$ cat config.mk
export PLATFORM = asap7
export DESIGN_NAME = prbs_frame_ctrl
export DESIGN_NICKNAME = d
export VERILOG_FILES = /design/src/rtl/prbs_frame_ctrl.sv
export SDC_FILE = /design/constraint.sdc
export NUM_CORES = 1
export LEC_CHECK = 0
export BUFFER_PORTS_ARGS = -buffer_cell BUFx3_ASAP7_75t_R
export CORE_MARGIN = 1.2
export CORE_UTILIZATION = 55
export CORNER = WC
export CTS_CLUSTER_SIZE = 10
export DETAILED_ROUTE_END_ITERATION = 10
export GPL_ROUTABILITY_DRIVEN = 0
export PLACE_DENSITY = 0.79
export SLEW_MARGIN = 20
export SYNTH_ARGS = -nofsm -noshare
export SYNTH_HDL_FRONTEND = slang
export SYNTH_SLANG_ARGS = --single-unit
$ cat constraint.sdc
# times in ps, capacitances in fF
create_clock -name prbs_clk -period 715 [get_ports prbs_clk]
set_input_delay 71.5 -clock prbs_clk [delete_from_list [all_inputs] [get_ports prbs_clk]]
set_output_delay 71.5 -clock prbs_clk [all_outputs]
set_load 1 [all_outputs]
$ cat src/rtl/prbs_frame_ctrl.sv
// prbs_frame_ctrl: reseeds and gates prbs15 into fixed-length symbols/frames.
// Build option PRBS_RESEED_PER_SYM_EN reseeds the generator before every symbol.
module prbs_frame_ctrl #(
   parameter int LEN_W = 12,
   parameter int SYM_W = 8,
   parameter int GAP_W = 8
) (
   input  logic             prbs_clk,
   input  logic             prbs_rst_n,
   input  logic             start,
   input  logic             abort,
   input  logic [LEN_W-1:0] cfg_sym_len,
   input  logic [SYM_W-1:0] cfg_num_sym,
   input  logic [GAP_W-1:0] cfg_gap,
   input  logic             dout_ready,
   output logic             gen_rst_n,
   output logic             trig_en,
   output logic             sym_first,
   output logic             sym_last,
   output logic [SYM_W-1:0] sym_idx,
   output logic             frame_done,
   output logic             busy,
   output logic             cfg_err
);

`ifdef PRBS_RESEED_PER_SYM_EN
   localparam logic PER_SYM = 1'b1;
`else
   localparam logic PER_SYM = 1'b0;
`endif

   typedef enum logic [2:0] {
      S_IDLE,
      S_RESEED,
      S_RUN,
      S_GAP,
      S_DONE
   } state_t;

   state_t           state_q, state_d;
   logic [LEN_W-1:0] len_q, len_d;
   logic [LEN_W-1:0] bit_cnt_q, bit_cnt_d;
   logic [SYM_W-1:0] num_q, num_d;
   logic [SYM_W-1:0] sym_cnt_q, sym_cnt_d;
   logic [SYM_W-1:0] sym_idx_q, sym_idx_d;
   logic [GAP_W-1:0] gap_q, gap_d;
   logic [GAP_W-1:0] gap_cnt_q, gap_cnt_d;
   logic             sym_first_q, sym_first_d;
   logic             sym_last_q, sym_last_d;
   logic             cfg_err_q, cfg_err_d;
   logic             trig, reseed_n, done;
   logic             bit_end, sym_end, gap_end, cfg_ok;

   assign bit_end = (bit_cnt_q == len_q - LEN_W'(1));
   assign sym_end = (sym_cnt_q == num_q - SYM_W'(1));
   assign gap_end = (gap_cnt_q == gap_q - GAP_W'(1));
   assign cfg_ok  = (cfg_sym_len != '0) && (cfg_num_sym != '0);

   always_comb begin
      state_d     = state_q;
      len_d       = len_q;
      num_d       = num_q;
      gap_d       = gap_q;
      bit_cnt_d   = bit_cnt_q;
      sym_cnt_d   = sym_cnt_q;
      gap_cnt_d   = gap_cnt_q;
      sym_idx_d   = sym_idx_q;
      sym_first_d = 1'b0;
      sym_last_d  = 1'b0;
      cfg_err_d   = 1'b0;
      trig        = 1'b0;
      reseed_n    = 1'b1;
      done        = 1'b0;

      unique case (state_q)
         S_IDLE: begin
            if (start) begin
               if (cfg_ok) begin
                  len_d     = cfg_sym_len;
                  num_d     = cfg_num_sym;
                  gap_d     = cfg_gap;
                  bit_cnt_d = '0;
                  sym_cnt_d = '0;
                  gap_cnt_d = '0;
                  sym_idx_d = '0;
                  state_d   = S_RESEED;
               end else begin
                  cfg_err_d = 1'b1;
               end
            end
         end
         S_RESEED: begin
            if (abort) begin
               state_d   = S_IDLE;
               sym_idx_d = '0;
            end else begin
               reseed_n = 1'b0;
               state_d  = S_RUN;
            end
         end
         S_RUN: begin
            trig = dout_ready & ~abort;
            if (abort) begin
               state_d   = S_IDLE;
               sym_idx_d = '0;
            end else if (trig) begin
               // markers ride one cycle behind to meet the generator output
               sym_first_d = (bit_cnt_q == '0);
               sym_last_d  = bit_end;
               sym_idx_d   = sym_cnt_q;
               bit_cnt_d   = bit_cnt_q + LEN_W'(1);
               if (bit_end) begin
                  bit_cnt_d = '0;
                  if (sym_end) begin
                     state_d = S_DONE;
                  end else begin
                     sym_cnt_d = sym_cnt_q + SYM_W'(1);
                     gap_cnt_d = '0;
                     if (gap_q != '0) begin
                        state_d = S_GAP;
                     end else if (PER_SYM) begin
                        state_d = S_RESEED;
                     end
                  end
               end
            end
         end
         S_GAP: begin
            if (abort) begin
               state_d   = S_IDLE;
               sym_idx_d = '0;
            end else begin
               gap_cnt_d = gap_cnt_q + GAP_W'(1);
               if (gap_end) begin
                  state_d = PER_SYM ? S_RESEED : S_RUN;
               end
            end
         end
         S_DONE: begin
            done    = 1'b1;
            state_d = S_IDLE;
            if (abort) begin
               sym_idx_d = '0;
            end
         end
         default: begin
            state_d = S_IDLE;
         end
      endcase
   end

   always_ff @(posedge prbs_clk or negedge prbs_rst_n) begin
      if (!prbs_rst_n) begin
         state_q     <= S_IDLE;
         len_q       <= '0;
         num_q       <= '0;
         gap_q       <= '0;
         bit_cnt_q   <= '0;
         sym_cnt_q   <= '0;
         gap_cnt_q   <= '0;
         sym_idx_q   <= '0;
         sym_first_q <= 1'b0;
         sym_last_q  <= 1'b0;
         cfg_err_q   <= 1'b0;
      end else begin
         state_q     <= state_d;
         len_q       <= len_d;
         num_q       <= num_d;
         gap_q       <= gap_d;
         bit_cnt_q   <= bit_cnt_d;
         sym_cnt_q   <= sym_cnt_d;
         gap_cnt_q   <= gap_cnt_d;
         sym_idx_q   <= sym_idx_d;
         sym_first_q <= sym_first_d;
         sym_last_q  <= sym_last_d;
         cfg_err_q   <= cfg_err_d;
      end
   end

   assign gen_rst_n  = reseed_n;
   assign trig_en    = trig;
   assign sym_first  = sym_first_q;
   assign sym_last   = sym_last_q;
   assign sym_idx    = sym_idx_q;
   assign frame_done = done;
   assign busy       = (state_q != S_IDLE);
   assign cfg_err    = cfg_err_q;

endmodule

==> results of run 1 <==
-- flip-flops by register name (all words and copies together) (netlist names) --
name / count
state_q: 3
sym_last: 1
gap_cnt_q: 8
cfg_err: 1
gap_q: 8
bit_cnt_q: 12
sym_cnt_q: 8
sym_first: 1
len_q: 12
num_q: 8
sym_idx: 8
-- power groups by stage --
stage	Combinational (mW)	Sequential [mW]	Clock (mW)
global placement	0.238	0.167	0
finish	0.244	0.167	0.0714
floorplan	0.233	0.153	0
CTS	0.242	0.167	0.0720
detailed placement	0.241	0.169	0
global route	0.255	0.171	0.0749
-- metal layers --
layer,global-route usage,vias up,wire length [um]
M3,0.170,314,623
M6,0,0,0
M4,0.0236,37,123
M2,0.217,2626,508
M5,0.0293,0,35
M7,0,-,0
M1,-,1816,-
-- cell type report --
| class | instances | area [um2] | area share |
|---|---|---|---|
| inverters | 47 | 2.13 | 0.0277 |
| clock inverters | 1 | 0.0729 | 0.000948 |
| repair buffers | 60 | 5.07 | 0.0660 |
| well taps | 80 | 2.33 | 0.0303 |
| clock buffers | 15 | 1.95 | 0.0254 |
| flip-flops and latches | 70 | 26.5 | 0.345 |
| tie cells | 70 | 3.06 | 0.0398 |
| multi-input cells | 326 | 35.7 | 0.465 |
-- worst min path at each step --
| stage | from | end | slack (ps) | depth (start not counted) |
|---|---|---|---|---|
| after floorplan | prbs_rst_n | bit_cnt_q[0] | 43 | 0 |
| after global placement | sym_idx[2] | sym_idx[2] | 82 | 1 |
| after detailed placement | sym_idx[2] | sym_idx[2] | 84 | 1 |
| after CTS | cfg_gap[3] | gap_q[3] | 2 | 2 |
| after global routing | cfg_num_sym[2] | num_q[2] | 0.3 | 2 |
| final | cfg_sym_len[4] | len_q[4] | 6 | 2 |
-- cells by family after synthesis --
kind of cell / Yosys count / synth area share
other cells: 1 / 0.000658
compound gates: 114 / 0.191
xor+xnor: 39 / 0.0941
flops: 70 / 0.399
buf+inv: 71 / 0.0623
simple gates: 173 / 0.252
-- cell usage after synthesis, types with 3 or more instances --
cell type     n
AO221x1       5
OR3x1        29
XOR2x2       14
AO32x1        3
BUFx3         5
OAI22x1       6
OR4x1        13
XNOR2x2      25
AND4x1       13
AND5x1       11
NAND2x1      15
AND3x1       26
AO21x1       46
OA211x2       3
OAI21x1      20
NOR2x1       31
AND2x2       11
OA21x2       13
BUFx2        16
INVx1        45
AOI21x1       7
OR5x1         4
DFFASRHQNx1  70
OR2x2        10
-- worst max-delay path: cells and delay by family (launching register included) --
family                 cells  cell delay [ps]
AND/OR/NAND/NOR            6              338
flip-flops                 1              138
XOR/XNOR                   1               53
buffers and inverters      2               51
AO/OA/AOI/OAI              1               29
==> run_results.csv, run 1 <==
group,metric,value,unit
logic_synthesis,synth.avg_cell_area,0.142,um2
cells_and_area,stdcell_count,669,
route,route.detailed.drc,0,
grt,grt_util_all_layers,0.0895,
timing,period_needed,642,ps
pwr,p_int,291,uW
route,drt_iter0_drc,159,
route,dr.pass1.iters,4,
pwr,power_frac_seq,0.346,
worst_setup_path,worst_path_largest_cell_delay,138,ps
clock_network,clk_latency,92,ps
cells_and_area,area_growth,15.7,%
clock_network,cts_resized,0,
die,core,118,um2
route,wirelength,1290,um
pwr,power_density,6270,nW/um2
pwr,switching_share,0.395,
timing,clock_skew,6.87,ps
placement,dp_slack,85.2,ps
pwr,p_comb_frac,0.506,
pwr,p_sw,190,uW
clock_network,htree_levels,3,
route,drtAntennaViolNets,0,
cells_and_area,final_layout_size_suffix_gt1_frac,0.289,
worst_setup_path,r2r_cells,10,
pwr,ir_drop,2.43,mV
logic_synthesis,async_reset_ff_frac,1.00,
placement,dp_hpwl,984,um
outcome,status,"finished, final reports clean",
logic_synthesis,yosys_warnings,1,
timing,slew_headroom,0.338,
logic_synthesis,ys_ff_latch,70,
logic_synthesis,synth_top_area_cell,"DFFASRHQNx1",
die,die_area,179,um2
timing,fin_ws,73.0,ps
flow_run,maxCapViolations,0,
die,die_width,13.4,um
logic_synthesis,synth_seq_area_share,0.399,
die,fp.dieH,13.4,um
cells_and_area,final_util,0.653,
cells_and_area,final_cell_mix,"DFFASRHQNx1 (70), TIEHIx1 (70), BUFx3 (48)",
timing,setup-violations-final,0,
die,rows,40,
cells_and_area,fillCellCount,597,
die,io_pins,48,
worst_setup_path,path_cells,"INVx3, AND3x4, AND2x4, NAND2x2, INVx4, AOI21x1, OR5x1, OR4x1, XOR2x2, AND2x2",
route,via_per_inst,7.16,
clock_network,hold_buffers,0,
worst_setup_path,required,778,ps
grt,grt_max_degree,47,
cells_and_area,final_area,76.9,um2
timing,finalSetupTns,0,ps
grt,grt_pass1_wl,2120,um
grt,first_global_vias,4382,
worst_setup_path,reg2reg_from,"state_q[1]",
logic_synthesis,syn_inst,468,
die,initial_core_util,0.564,
clock_network,path_clk_slew,34,ps
timing,rsz0062_at_grt,"no",
timing,slew_viol_final,0,
cells_and_area,final_nets,617,
clock_network,cts_buffer_depth,2,
logic_synthesis,yosys.area.top_type_share,0.399,
logic_synthesis,dominantRegCellSynth,"DFFASRHQNx1",
timing,worstMarginPinSlew,212,ps
pwr,total_power,482,uW
clock_network,root_buffer,"BUFx4",
timing,fmax,1560,MHz
grt,overflow,0,
min_path,hp-class,"in -> reg",
clock_network,clock_sinks,70,
logic_synthesis,synth.area.top_cells,"DFFASRHQNx1 (40%), AO21x1 (6.1%), XNOR2x2 (6.0%), NOR2x1 (4.1%), OR3x1 (3.8%)",
clock_network,numCtsBuffers,9,
worst_setup_path,worst-r2r-setup-slack,73,ps
logic_synthesis,ys_types,46,
worst_setup_path,critPathLaunch,"state_q[1]",
worst_setup_path,endpoint,"bit_cnt_q[10]",
worst_setup_path,cp_max_fo,21,
logic_synthesis,netlist_area,66.5,um2
worst_setup_path,critPathSlowestCell,"DFFASRHQNx1",
route,via_count,4793,
worst_setup_path,crit_type,"reg -> reg",
pwr,leakage,768,nW
placement,place_area,74.1,um2
placement,placed_cells,643,
worst_setup_path,arrival,705,ps
clock_network,postCtsSetupRepairBufs,0,
pwr,p_clk_frac,0.148,
worst_setup_path,end_kind,"flip-flop",
worst_setup_path,crit_path_start_kind,"flip-flop",
clock_network,cts_tree,"built",
timing,whs,5.95,ps
timing,period_share,0.898,
route,avgRoutedWirePerCell,1.93,um
worst_setup_path,timing.rr.end,"bit_cnt_q[10]",
timing,hold_violations,0,
placement,io_buffers,47,
cells_and_area,insertedDiodeCount,0,
(Power assumes the default switching activity.)
==> inputs of run 2 (changes only) <==
- RECOVER_POWER: default -> 50
==> run 2 against run 1 <==
Worst setup slack got worse by 0.91 ps. Wire length fell by 0.15%. Largest cell class unchanged. Sequential cell count did not move. Sequential power barely moved. First-iteration DRC count rose by 3.1%. Worst hold slack improved by 0.34 ps. Core utilization fell by 0.099 points.
==> run_results.csv, run 2 (synthesized netlist as in run 1, its figures left out) <==
group,metric,value,unit
worst_setup_path,cp_max_fo,21,
pwr,ir_drop,2.42,mV
clock_network,cts_tree,"built",
die,die_width,13.4,um
timing,setup-violations-final,0,
timing,slew_viol_final,0,
worst_setup_path,arrival,705,ps
grt,grt_pass1_wl,2120,um
cells_and_area,stdcell_count,669,
route,via_count,4765,
die,core,118,um2
grt,global_route.usage.m3,0.170,
placement,placed_cells,643,
placement,dp_hpwl,984,um
die,rows,40,
grt,use_m2,0.217,
timing,fmax,1560,MHz
route,drtAntennaViolNets,0,
pwr,leakage,760,nW
clock_network,path_clk_slew,34,ps
cells_and_area,final_layout_size_suffix_gt1_frac,0.289,
timing,finalSetupTns,0,ps
clock_network,cts_resized,0,
timing,whs,6.29,ps
cells_and_area,fillCellCount,601,
clock_network,clk_latency,92,ps
timing,period_share,0.899,
timing,slew_headroom,0.0387,
pwr,total_power,482,uW
grt,grt_util_m4,0.0236,
clock_network,htree_levels,3,
placement,io_buffers,47,
clock_network,root_buffer,"BUFx4",
route,via_per_inst,7.12,
cells_and_area,final_util,0.652,
cells_and_area,reg_top3,"bit_cnt_q: 12 flops, len_q: 12 flops",
route,avgRoutedWirePerCell,1.93,um
die,io_pins,48,
grt,first_global_vias,4382,
route,wl_m2,510,um
route,m4_wirelength,114,um
route,dr.pass1.iters,4,
timing,rsz0062_at_grt,"no",
placement,place_area,74.1,um2
timing,period_needed,643,ps
grt,grt-busiest-layer,"M2",
grt,overflow,0,
die,fp.dieH,13.4,um
timing,hold_violations,0,
cells_and_area,area_growth,15.5,%
timing,worstMarginPinSlew,308,ps
grt,grt_util_all_layers,0.0895,
route,route.detailed.drc,0,
worst_setup_path,crit_type,"reg -> reg",
timing,clock_skew,6.68,ps
cells_and_area,final_cell_mix,"DFFASRHQNx1 (70), TIEHIx1 (70), AO21x1 (46)",
min_path,hp-class,"in -> reg",
cells_and_area,final_nets,617,
die,die_area,179,um2
die,initial_core_util,0.564,
clock_network,numCtsBuffers,9,
worst_setup_path,end_kind,"flip-flop",
worst_setup_path,required,777,ps
worst_setup_path,crit_path_start_kind,"flip-flop",
cells_and_area,insertedDiodeCount,0,
route,dr_wl_m3,624,um
pwr,power_density,6280,nW/um2
route,wirelength,1290,um
flow_run,maxCapViolations,0,
clock_network,cts_buffer_depth,2,
clock_network,clock_sinks,70,
timing,fin_ws,72.1,ps
cells_and_area,final_area,76.8,um2
route,drt_iter0_drc,164,
clock_network,postCtsSetupRepairBufs,0,
outcome,status,"finished, final reports clean",
placement,dp_slack,85.2,ps
grt,grt_max_degree,47,
## run 2: path summary, 6_finish.rpt
kind	start	end	slack [ps]	cells after the start
max	state_q[1]	bit_cnt_q[10]	72	10
min	cfg_num_sym[2]	num_q[2]	6	2
max reg2reg	state_q[1]	bit_cnt_q[10]	72	10
min reg2reg	sym_idx[5]	sym_idx[5]	82	1
max in group asynchronous	prbs_rst_n	sym_cnt_q[0]	465	2
min in group asynchronous	prbs_rst_n	sym_first	45	1
## run 2: worst max-delay path, stage by stage (launching register included)
cell	delay [ps]
DFFASRHQNx1	138
INVx3	31
AND3x4	69
AND2x4	48
NAND2x2	32
INVx4	21
AOI21x1	29
OR5x1	92
OR4x1	70
XOR2x2	53
AND2x2	28
## run 2: final cells by class
class	instances	area (um2)	area share
tie cells	70	3.06	0.0399
well taps	80	2.33	0.0304
clock buffers	15	1.95	0.0254
clock inverters	1	0.0729	0.000949
flip-flops and latches	70	26.5	0.346
inverters	47	2.13	0.0277
repair buffers	60	4.96	0.0646
multi-input cells	326	35.7	0.465
## run 2: per-layer routing
layer,part of all wire,vias to the layer above
M7,0,-
M6,0.0016,0
M5,0.028,2
M4,0.088,37
M3,0.48,273
M2,0.40,2637
M1,-,1816
## run 2: where the power goes
| part | leakage [nW] | internal (mW) | switching, mW |
|---|---|---|---|
| Clock | 36.2 | 0.0402 | 0.0311 |
| Sequential | 145 | 0.117 | 0.0501 |
| Combinational | 579 | 0.134 | 0.109 |
| Total | 760 | 0.291 | 0.190 |
## run 2: repair_timing
action | 4_1_cts | 5_1_grt
hold buffers | 0 | 10
hold endpoints to repair | 0 | 10
endpoints found under the setup margin | 0 | 0
